## config.mk

```make
export PLATFORM = asap7
export DESIGN_NAME = led_afterglow_pwm
export DESIGN_NICKNAME = d
export VERILOG_FILES = /design/src/rtl/led_pkg.sv /design/src/rtl/led_pwm_channel.sv /design/src/rtl/led_afterglow_pwm.sv
export SDC_FILE = /design/constraint.sdc
export NUM_CORES = 1
export LEC_CHECK = 0
export BUFFER_PORTS_ARGS = -buffer_cell BUFx2_ASAP7_75t_R
export CAP_MARGIN = 5
export CORE_UTILIZATION = 30
export CORNER = TC
export CTS_BUF_LIST = BUFx16f_ASAP7_75t_R
export CTS_CLUSTER_DIAMETER = 15
export CTS_CLUSTER_SIZE = 16
export DETAILED_ROUTE_END_ITERATION = 10
export GPL_ROUTABILITY_DRIVEN = 0
export GPL_TIMING_DRIVEN = 1
export SLEW_MARGIN = 40
export SYNTH_ARGS = -nofsm -noshare
export SYNTH_HDL_FRONTEND = slang
export SYNTH_SLANG_ARGS = --single-unit
export TNS_END_PERCENT = 1
```

## constraint.sdc

```tcl
# times in ps, capacitances in fF
create_clock -name clk -period 478 [get_ports clk]
set_input_delay 0 -clock clk [delete_from_list [all_inputs] [get_ports clk]]
set_output_delay 0 -clock clk [all_outputs]
set_load 2 [all_outputs]
```

## src/rtl/led_pkg.sv

```systemverilog
// Shared defaults and types for the LED afterglow PWM block.
package led_pkg;

   localparam int N_LEDS_DEF        = 8;
   localparam int PWM_BITS_DEF      = 8;
   localparam int FADE_DIV_LOG2_DEF = 16;
   localparam int FADE_STEP_DEF     = 8;

   typedef logic [PWM_BITS_DEF-1:0] level_t;

endpackage

```

## src/rtl/led_pwm_channel.sv

```systemverilog
// One LED channel: request flop, fading brightness level, period-latched duty
// and registered PWM compare.
module led_pwm_channel
   import led_pkg::*;
#(
   parameter int PWM_BITS  = PWM_BITS_DEF,
   parameter int FADE_STEP = FADE_STEP_DEF
)(
   input  logic                clk,
   input  logic                rst_n,
   input  logic                pattern_bit,
   input  logic [PWM_BITS-1:0] bright_max,
   input  logic [PWM_BITS-1:0] pwm_cnt,
   input  logic                boundary,
   input  logic                fade_tick,
   output logic                led
);

   localparam logic [PWM_BITS-1:0] STEP = PWM_BITS'(FADE_STEP);

   logic                pattern_q_r;
   logic [PWM_BITS-1:0] level_r;
   logic [PWM_BITS-1:0] level_nxt_s;
   logic [PWM_BITS-1:0] duty_r;
   logic                led_r;

   // Level update: a lit request wins over a fade step; a lowered cap clamps fading LEDs.
   always_comb begin
      level_nxt_s = level_r;
      if (pattern_q_r) begin
         level_nxt_s = bright_max;
      end else if (fade_tick) begin
         level_nxt_s = (level_r > STEP) ? (level_r - STEP) : {PWM_BITS{1'b0}};
      end else if (level_r > bright_max) begin
         level_nxt_s = bright_max;
      end else begin
         level_nxt_s = level_r;
      end
   end

   // Channel state; duty only changes at the period boundary so pulses are never cut.
   always_ff @(posedge clk or negedge rst_n) begin
      if (!rst_n) begin
         pattern_q_r <= 1'b0;
         level_r     <= {PWM_BITS{1'b0}};
         duty_r      <= {PWM_BITS{1'b0}};
         led_r       <= 1'b0;
      end else begin
         pattern_q_r <= pattern_bit;
         level_r     <= level_nxt_s;
         if (boundary) begin
            duty_r <= level_r;
         end
         led_r       <= (pwm_cnt < duty_r);
      end
   end

   assign led = led_r;

endmodule

```

## src/rtl/led_afterglow_pwm.sv

```systemverilog
// LED bank driver: shared PWM counter and fade prescaler feeding one
// independent fading PWM channel per LED.
module led_afterglow_pwm
   import led_pkg::*;
#(
   parameter int N_LEDS        = N_LEDS_DEF,
   parameter int PWM_BITS      = PWM_BITS_DEF,
   parameter int FADE_DIV_LOG2 = FADE_DIV_LOG2_DEF,
   parameter int FADE_STEP     = FADE_STEP_DEF
)(
   input  logic                clk,
   input  logic                rst_n,
   input  logic [N_LEDS-1:0]   pattern_in,
   input  logic [PWM_BITS-1:0] bright_max,
   output logic [N_LEDS-1:0]   led_out,
   output logic                fade_tick
);

   logic [PWM_BITS-1:0]      pwm_cnt_r;
   logic [FADE_DIV_LOG2-1:0] prescaler_r;
   logic                     fade_tick_r;
   logic                     boundary_s;

   // Free-running PWM counter, fade prescaler and the registered fade strobe.
   always_ff @(posedge clk or negedge rst_n) begin
      if (!rst_n) begin
         pwm_cnt_r   <= {PWM_BITS{1'b0}};
         prescaler_r <= {FADE_DIV_LOG2{1'b0}};
         fade_tick_r <= 1'b0;
      end else begin
         pwm_cnt_r   <= pwm_cnt_r + {{(PWM_BITS-1){1'b0}}, 1'b1};
         prescaler_r <= prescaler_r + {{(FADE_DIV_LOG2-1){1'b0}}, 1'b1};
         fade_tick_r <= &prescaler_r;
      end
   end

   assign boundary_s = (pwm_cnt_r == {PWM_BITS{1'b1}});
   assign fade_tick  = fade_tick_r;

   for (genvar i = 0; i < N_LEDS; i++) begin : gen_ch
      led_pwm_channel #(
         .PWM_BITS  (PWM_BITS),
         .FADE_STEP (FADE_STEP)
      ) u_ch (
         .clk         (clk),
         .rst_n       (rst_n),
         .pattern_bit (pattern_in[i]),
         .bright_max  (bright_max),
         .pwm_cnt     (pwm_cnt_r),
         .boundary    (boundary_s),
         .fade_tick   (fade_tick_r),
         .led         (led_out[i])
      );
   end

endmodule

```

==> results by group, run 1 <==
Logic synthesis
  – Seq/Total Area, Yosys: 0.399
  – Flops & latches, synth: approximately 170
  – Area of the mapped netlist: approximately 160 µm²
  – Syn. warnings: 1
  – Post-Synthesis Cells: between 1000 and 1500
  – Synthesized area per cell: ~0.15 µm²
  – Area leader, netlist: DFFASRHQNx1
  – Largest cells by area after synthesis: DFFASRHQNx1 (40%), XOR2x2 (5.0%), OA21x2 (5.0%)
  – Synth cell types: 37
  – Area share of the largest cell type after synthesis: 0.399

Routing
  – WL per Instance: 2.29 µm
  – Wirelength, routed: ~3400 µm
  – 1st-iter DRT viols: 422
  – Highest Signal Layer: M5
  – DRT antenna net count: 0
  – Total number of vias: 11200
  – First-pass DRT Iterations: 4
  – M2 wire length: between 1000 and 1500 µm
  – M4 routed WL: ~220 µm
  – M3 WL post-DR: 1680 µm
  – Via density: 7.66
  – Post-route DRC: 0

Clock network
  – Clock sink count: around 170
  – Worst-Skew Late Latency: 64 ps
  – Clk buf depth: 2
  – Clock-pin slew on the worst setup and hold paths: 13 ps
  – Htree depth: 4
  – CTS tree: done
  – CTS buffer count: 17
  – CTS root buffer: BUFx16f
  – # Post-CTS Setup Buffers: 0

Pwr
  – Lkg Pwr: roughly 130 nW
  – P per Cell Area: about 6300 nW/µm²
  – Post-layout power: 0.00113 W
  – Max IR drop VDD: 0.00414 V

Worst setup path
  – Crit Path Max Fanout: 41
  – R2R depth: 7
  – Most Frequent Cell on Critical Path: OR3x1
  – Crit path required time: a little over 500 ps
  – Slowest stage cell, crit path: DFFASRHQNx1
  – CP endpoint kind: flop
  – Critical path class: reg -> reg
  – Crit path launch type: flop
  – Max stage delay on crit path: 80 ps
  – Crit-path cells: OR3x1, OR3x1, OR3x1, BUFx3, NOR2x1, BUFx6f, OA21x2
  – Crit path DAT: 442 ps
  – R2R Setup Slk: between 70 and 80 ps

Layout
  – Area of the multi-input gates: 85.0 µm²
  – Final net count: 1299
  – Fraction of final layout cells sized beyond drive strength 1: 0.331
  – Diodes inserted: 0
  – Layout area overhead: 12.5%
  – # fillers: around 2400
  – Reg area: 64.1 µm²

Timing
  – Final min period: 402 ps
  – Worst-margin pin slew: 172 ps
  – Fin. Hold Viols: 0
  – Period utilization: 0.841
  – FMAX: roughly 2.5 GHz
  – RSZ-0062 raised after global routing: false
  – Setup TNS Final: 0 ps
  – Slew Limit Fails: 0
  – Final Setup Violations: 0
  – Clk_skew: 7.42 ps
  – Slew headroom: 0.461

GRT
  – First-pass GRT wire length: 5250 µm
  – Largest net degree at the start of global routing: 52
  – Vias in the first global route: ~9900
  – Total gr overflow: 0
  – GRT Total Usage: 0.0642

Die
  – Die Ht: 25.1 µm
  – Core Area: 530 µm²
  – Ports: 27
  – Die area: 632 µm²
  – Starting Density: 0.303
  – FP Rows: 85
  – Die width: 25.1 µm

Flow run
  – Max-cap violation count: 0

Placement
  – IO buf count: 26
  – HPWL after DPL: 2360 µm

Run status
  – Outcome: complete, no violations

Hold path
  – Min-delay worst type: in -> reg
  – Hold Crit Depth: 4
layout make-up:
type,instances,area share
well taps,170,0.0274
repair buffers,84,0.0420
flip-flops and latches,169,0.354
multi-input cells,739,0.470
inverters,101,0.0244
tie cells,169,0.0409
clock inverters,15,0.0106
clock buffers,17,0.0302
flip-flops by register name, indices dropped and copies added (netlist names):
signal                   count
gen_ch.u_ch.duty_r          64
gen_ch.u_ch.level_r         64
fade_tick                    1
pwm_cnt_r                    8
gen_ch.u_ch.pattern_q_r      8
gen_ch.u_ch.led              8
prescaler_r                 16
per-stage QoR:
step | setup WS, ps | hold slack, ps | cell area [µm²] | utilization | std cells
global route | 64.4 | 1.21 | 181 | 0.341 | 1464
detailed placement | 89.6 | 2.15 | 170 | 0.321 | 1392
global placement | 96.1 | 5.51 | 169 | 0.319 | 1390
CTS | 84.1 | 0.306 | 180 | 0.340 | 1461
floorplan | 116 | -21.2 | 168 | - | 1274
finish | 75.8 | 1.21 | 181 | 0.341 | 1464
timing repair:
item,in CTS,in global routing
hold buffers,37,1
gates resized for setup,0,0
endpoints found under the hold margin,140,1
cells in the mapped netlist, drive strengths merged:
library cell    n
DFFASRHQN     169
INV           101
BUF            96
OA21           78
NAND2          70
XOR2           50
AND2           47
AO21           44
XNOR2          42
AND3           37
AO32           37
OR3            33
AOI21          30
OA211          28
OAI21          27
OA22           25
AND4           22
AO22           22
OR2            21
NOR2           20
AO221          18
OAI22          18
AOI22          13
OR4            12
MAJ            11
AOI211          9
OR5             5
AND5            4
AO211           3
AO222           3
OA222           3
AOI221          2
NAND3           2
NOR3            2
OA221           1
TIEHI           1
critical path: cells and delay by family, from the launching register on:
| kind | cells | cell delay, ps |
|---|---|---|
| buffers and inverters | 2 | 78 |
| AND/OR/NAND/NOR | 4 | 166 |
| flip-flops | 1 | 80 |
| AO/OA/AOI/OAI | 1 | 36 |
cell families after synthesis:
group / share of synthesized area
AO/OA/AOI/OAI: 0.272
XOR/XNOR: 0.0918
adder cells (fa/ha/maj): 0.00898
buffers and inverters: 0.0720
flip-flops: 0.399
other: 0.000272
AND/OR/NAND/NOR: 0.156
final timing paths:
kind | start | to
worst max-delay path | pwm_cnt_r[1] | gen_ch[5].u_ch.duty_r[5]
worst min-delay path | bright_max[3] | gen_ch[4].u_ch.level_r[3]
worst max register to register | pwm_cnt_r[1] | gen_ch[5].u_ch.duty_r[5]
worst min register to register | prescaler_r[15] | fade_tick
max in group asynchronous | rst_n | gen_ch[0].u_ch.duty_r[0]
min in group asynchronous | rst_n | prescaler_r[9]
where the power goes:
| part | switching (W) | leakage, nW | total (W) | internal [W] |
|---|---|---|---|---|
| clock | 0.000201 | 10.5 | 0.000463 | 0.000261 |
| sequential | 0.0000680 | 26.9 | 0.000395 | 0.000327 |
| combinational | 0.000126 | 94.8 | 0.000276 | 0.000150 |
| total | 0.000396 | 132 | 0.00113 | 0.000738 |
layout by cell type, fill, tap and decap left out, types with 5 or more instances in the layout:
cell type	synthesis	final
AND2x2	47	47
AND3x1	37	37
AND4x1	22	22
AO21x1	44	44
AO221x1	18	18
AO22x1	22	22
AO32x1	37	37
AOI211x1	9	9
AOI21x1	30	30
AOI22x1	13	13
BUFx16f	0	17
BUFx2	86	63
BUFx3	10	12
BUFx6f	0	5
DFFASRHQNx1	169	169
INVx1	101	101
MAJx2	11	11
NAND2x1	70	70
NOR2x1	20	20
OA211x2	28	28
OA21x2	78	78
OA22x2	25	25
OAI21x1	27	27
OAI22x1	18	18
OR2x2	21	21
OR3x1	33	33
OR4x1	12	12
OR5x1	5	5
TIEHIx1	1	169
XNOR2x2	42	42
XOR2x2	50	50
routing by layer:
layer | track usage | vias to the layer above
M7 | 0 | -
M6 | 0 | 0
M5 | 0.0147 | 0
M4 | 0.0107 | 42
M3 | 0.129 | 459
M2 | 0.158 | 6607
M1 | - | 4105
No activity file was read; power rests on OpenSTA's default activity.
==> run 2, diff against run 1 <==
==> constraint.sdc (replaced) <==
# times in ps, capacitances in fF
create_clock -name clk -period 408 [get_ports clk]
set_input_delay 0 -clock clk [delete_from_list [all_inputs] [get_ports clk]]
set_output_delay 0 -clock clk [all_outputs]
set_load 2 [all_outputs]
==> results by group, run 2 (synthesized netlist as in run 1, its figures left out) <==
GRT
  – GRT Total Usage: 0.0647
  – Total gr overflow: 0
  – Largest net degree at the start of global routing: 139
  – Vias in the first global route: 9699
  – First-pass GRT wire length: 5300 µm

Routing
  – Highest Signal Layer: M5
  – DRT antenna net count: 0
  – M2 wire length: 1510 µm
  – Post-route DRC: 0
  – First-pass DRT Iterations: 4
  – M4 routed WL: 232 µm
  – Wirelength, routed: 3390 µm
  – WL per Instance: 2.29 µm
  – Total number of vias: 11300
  – 1st-iter DRT viols: 274
  – Via density: 7.61
  – M3 WL post-DR: 1600 µm

Clock network
  – CTS buffer count: 17
  – CTS root buffer: BUFx16f
  – Clock-pin slew on the worst setup and hold paths: between 10 and 15 ps
  – # Post-CTS Setup Buffers: 0
  – Clock sink count: 169
  – Worst-Skew Late Latency: 64 ps
  – CTS tree: done
  – Hold buffer count at CTS: 37
  – Clk buf depth: 2
  – PostCTS Resize Cnt: 0
  – Htree depth: 4

Worst setup path
  – Crit Path Max Fanout: 4
  – Max stage delay on crit path: just over 70 ps
  – Crit path DAT: about 420 ps
  – Crit path launch type: flop
  – Bufs and invs on worst path: 0
  – CP endpoint kind: flop
  – Most Frequent Cell on Critical Path: OR4x1
  – Critical path class: reg -> reg
  – Crit-path cells: OR4x1, OR4x1, OR5x1, OR2x2, OR4x1, XOR2x2
  – Slowest stage cell, crit path: DFFASRHQNx1
  – Crit path required time: between 400 and 500 ps
  – Crit path max-delay family: simple AND/OR/NAND/NOR gates

Timing
  – Final min period: between 300 and 400 ps
  – Worst-margin pin slew: 164 ps
  – RSZ-0062 raised after global routing: false
  – Clk_skew: 7.65 ps
  – Slew headroom: 0.489
  – Setup TNS Final: 0 ps
  – Final Worst Setup Slack: between 30 and 40 ps
  – Fin. Hold Viols: 0
  – Slew Limit Fails: 0
  – Period utilization: 0.918
  – Hold slack: 4.57 ps
  – FMAX: 2.67 GHz
  – Final Setup Violations: 0

Die
  – FP Rows: 85
  – Die area: about 630 µm²
  – Die Ht: between 20 and 30 µm
  – Starting Density: 0.303
  – Core Area: 530 µm²
  – Ports: 27
  – Die width: 25.1 µm

Flow run
  – Max-cap violation count: 0

Layout
  – Most frequent cells in the layout: DFFASRHQNx1 (169), TIEHIx1 (169), INVx1 (101), OA21x2 (78), NAND2x1 (70)
  – Fraction of final layout cells sized beyond drive strength 1: 0.339
  – Layout area overhead: 13.5%
  – Final net count: about 1300
  – Top flop regs: gen_ch.u_ch.duty_r x64, gen_ch.u_ch.level_r x64, prescaler_r x16
  – Diodes inserted: 0

Placement
  – HPWL after DPL: ~2300 µm
  – IO buf count: 26
  – Pre-CTS WS: 39.2 ps

Pwr
  – Max IR drop VDD: 0.00410 V
  – P per Cell Area: 7260 nW/µm²
  – Lkg Pwr: 134 nW

Run status
  – Outcome: complete, no violations

Hold path
  – Min-delay worst type: in -> reg
## run 2: power breakdown
group,switching [W],total (W),internal [W]
clock,0.000231,0.000536,0.000305
combinational,0.000151,0.000329,0.000177
sequential,0.0000753,0.000458,0.000383
## run 2: worst paths after layout
kind                                  from                          to  slack (ps)  depth (start not counted)
setup / recovery            prescaler_r[1]             prescaler_r[15]          33                          6
min in group asynchronous            rst_n   gen_ch[6].u_ch.level_r[2]          16                          6
hold reg to reg            prescaler_r[15]                   fade_tick          59                          1
hold / removal               pattern_in[6]  gen_ch[6].u_ch.pattern_q_r           5                          5
setup reg to reg            prescaler_r[1]             prescaler_r[15]          33                          6
max in group asynchronous            rst_n    gen_ch[6].u_ch.duty_r[7]         264                          8
## run 2: metrics by stage
stage          power, W  std cells  area (µm²)   util
6_report        0.00132       1481         182  0.344
3_3_place_gp   0.000779       1408         171  0.322
5_1_grt         0.00137       1481         182  0.344
4_1_cts         0.00133       1477         181  0.342
3_5_place_dp   0.000783       1408         171  0.322
2_1_floorplan  0.000744       1274         168      -
## run 2: worst register-to-register path, delay by kind of cell (launching register included)
family,cells,stage delay (ps)
flops,1,72
simple gates,5,244
xor+xnor,1,37
## run 2: layout make-up
| cell class | count | area, µm² |
|---|---|---|
| well taps | 170 | 4.96 |
| clock inverters | 15 | 2.27 |
| repair buffers | 101 | 8.81 |
| flip-flops and latches | 169 | 64.1 |
| multi-input cells | 739 | 85.0 |
| fillers | 2408 | 348 |
| tie cells | 169 | 7.39 |
| inverters | 101 | 4.42 |
| clock buffers | 17 | 5.45 |
## run 2: per-layer routing
metal | global-route usage | vias up
M1 | - | 4139
M2 | 0.169 | 6567
M3 | 0.122 | 518
M4 | 0.0109 | 42
M5 | 0.0144 | 0
M6 | 0 | 0
M7 | 0 | -
==> run 3, diff against run 2 <==
--- a/config.mk
+++ b/config.mk
@@ -5,6 +5,7 @@
 export SDC_FILE = /design/constraint.sdc
 export NUM_CORES = 1
 export LEC_CHECK = 0
+export ABC_AREA = 1
 export BUFFER_PORTS_ARGS = -buffer_cell BUFx2_ASAP7_75t_R
 export CAP_MARGIN = 5
 export CORE_UTILIZATION = 30
==> constraint.sdc (replaced) <==
# times in ps, capacitances in fF
create_clock -name clk -period 408 [get_ports clk]
set_input_delay 81.6 -clock clk [delete_from_list [all_inputs] [get_ports clk]]
set_output_delay 81.6 -clock clk [all_outputs]
set_load 2 [all_outputs]
==> results by group, run 3 <==
Run status
  – Outcome: complete, no violations

Pwr
  – P per Cell Area: 7600 nW/µm²
  – Max IR drop VDD: 0.00392 V
  – Psw: roughly 0.00064 W
  – Pint: about 0.0009 W
  – Sequential Power Share: 0.324
  – Power share of the clock group: 0.349
  – Switching portion of total power: 0.410
  – Combinational share of power: 0.327
  – Lkg Pwr: 146 nW

Logic synthesis
  – Syn. warnings: 1
  – Post-Synthesis Cells: 1447
  – Flops & latches, synth: 169
  – Synth cell count leaders: NAND2x1 (230), INVx1 (200), OAI21x1 (193)
  – Primary FF master, synth: DFFASRHQNx1
  – Largest cells by area after synthesis: DFFASRHQNx1 (34%), OAI21x1 (12%), NAND2x1 (11%)
  – Synth cell types: 36
  – Post-synth ARST share: 1.00
  – Synthesized area per cell: 0.130 µm²
  – Count leader, synth: NAND2x1
  – Seq/Total Area, Yosys: 0.341
  – Area of the mapped netlist: 188 µm²
  – Area leader, netlist: DFFASRHQNx1
  – Area share of the largest cell type after synthesis: 0.341

Layout
  – # fillers: 2875
  – Diodes inserted: 0
  – Fraction of final layout cells sized beyond drive strength 1: 0.177
  – Final net count: between 1500 and 2000
  – Most frequent cells in the layout: NAND2x1 (230), INVx1 (200), OAI21x1 (193), DFFASRHQNx1 (169), TIEHIx1 (169)
  – Layout area overhead: 8.83%
  – Top flop regs: gen_ch.u_ch.duty_r x64, gen_ch.u_ch.level_r x64, prescaler_r x16
  – Final Core Density: 0.329
  – Most common cell after layout, fill and taps aside: NAND2x1

Timing
  – Setup TNS Final: 0 ps
  – RSZ-0062 raised after global routing: false
  – Clk_skew: 7.80 ps
  – Final min period: 369 ps
  – Worst-margin pin slew: 165 ps
  – Final Setup Violations: 0
  – Slew Limit Fails: 0
  – Period utilization: 0.905
  – FMAX: 2.71 GHz
  – Fin. Hold Viols: 0
  – Slew headroom: 0.483

Clock network
  – Clock-pin slew on the worst setup and hold paths: 15 ps
  – Clk buf depth: 2
  – # Post-CTS Setup Buffers: 0
  – CTS buffer count: 17
  – Worst-Skew Late Latency: 63 ps
  – Htree depth: 4
  – PostCTS Resize Cnt: 0
  – CTS tree: done
  – CTS root buffer: BUFx16f
  – Clock sink count: between 150 and 200
  – Hold buffer count at CTS: 0

Routing
  – M2 wire length: ~1600 µm
  – Post-route DRC: 0
  – WL per Instance: 2.18 µm
  – First-pass DRT Iterations: 4
  – Wirelength, routed: approximately 4000 µm
  – M4 routed WL: 186 µm
  – Total number of vias: 12300
  – 1st-iter DRT viols: 240
  – DRT antenna net count: 0
  – M3 WL post-DR: 2050 µm
  – Via density: about 6.8

Placement
  – IO buf count: 26
  – HPWL after DPL: about 2800 µm

Worst setup path
  – CP endpoint kind: flop
  – Critical path class: reg -> reg
  – Crit Path Max Fanout: just over 60
  – Crit path launch type: flop
  – Crit path DAT: 404 ps
  – Crit path required time: about 440 ps

GRT
  – Total gr overflow: 0
  – GRT Total Usage: 0.0667
  – Largest net degree at the start of global routing: 78
  – Vias in the first global route: 11200
  – First-pass GRT wire length: 6150 µm

Die
  – Starting Density: 0.303
  – Core Area: 621 µm²
  – Ports: 27
  – Die area: 731 µm²
  – FP Rows: between 90 and 100
  – Die width: 27.0 µm
  – Die Ht: 27.0 µm

Hold path
  – Min-delay worst type: in -> reg

Flow run
  – Max-cap violation count: 0
run 3: final timing paths:
path / start / end / slack (ps) / cells after the start
min reg2reg: prescaler_r[0] / prescaler_r[0] / 55 / 0
max in group asynchronous: rst_n / gen_ch[0].u_ch.level_r[6] / 279 / 2
min: pattern_in[5] / gen_ch[5].u_ch.pattern_q_r / 19 / 1
min in group asynchronous: rst_n / gen_ch[5].u_ch.led / 22 / 1
max reg2reg: pwm_cnt_r[3] / gen_ch[2].u_ch.duty_r[0] / 39 / 9
max: pwm_cnt_r[3] / gen_ch[2].u_ch.duty_r[0] / 39 / 9
run 3: per-stage QoR:
stage	setup WS [ps]	total power, W	cell area, µm²	instances	hold WS, ps
after floorplan	87.1	0.000972	195	1615	44.5
after global placement	23.0	0.00101	197	1769	52.3
after detailed placement	17.1	0.00102	197	1769	52.7
after CTS	41.3	0.00156	205	1801	13.6
after global routing	32.2	0.00161	205	1801	15.5
final	38.7	0.00155	205	1801	19.3
run 3: logic make-up after synthesis:
logic type	share of synthesized area
other	0.000233
XOR/XNOR	0.0759
flip-flops	0.341
AO/OA/AOI/OAI	0.236
buffers and inverters	0.103
AND/OR/NAND/NOR	0.244
run 3: final cells by class:
cell class	instances	area, µm²	area share
clock buffer	17	5.45	0.0267
sequential	169	64.1	0.313
multi-input combinational	965	104	0.511
tap	184	5.37	0.0262
timing repair buffer	72	6.78	0.0331
clock inverter	15	1.68	0.00820
tie	169	7.39	0.0361
inverter	210	9.37	0.0458
run 3: routing by layer:
metal / GRT usage / share of wire / vias up
M7: 0 / 0 / -
M6: 0 / 0 / 0
M5: 0.0128 / 0.014 / 0
M4: 0.0104 / 0.047 / 50
M3: 0.141 / 0.52 / 427
M2: 0.158 / 0.42 / 7127
M1: - / - / 4721
run 3: power groups by stage:
stage | combinational [W] | sequential [W] | clock (W)
floorplan | 0.000546 | 0.000426 | 0
global placement | 0.000503 | 0.000510 | 0
detailed placement | 0.000507 | 0.000511 | 0
CTS | 0.000509 | 0.000504 | 0.000550
global route | 0.000534 | 0.000509 | 0.000566
finish | 0.000508 | 0.000503 | 0.000543
run 3: worst max-delay path, stage by stage, from the launching register on:
cell,delay (ps)
DFFASRHQNx1,70
INVx4,27
NAND2x2,25
NOR2x2,17
NAND2x2,18
NOR2x2,30
NAND2x2,28
BUFx10,33
NAND2x1,26
OAI21x1,12
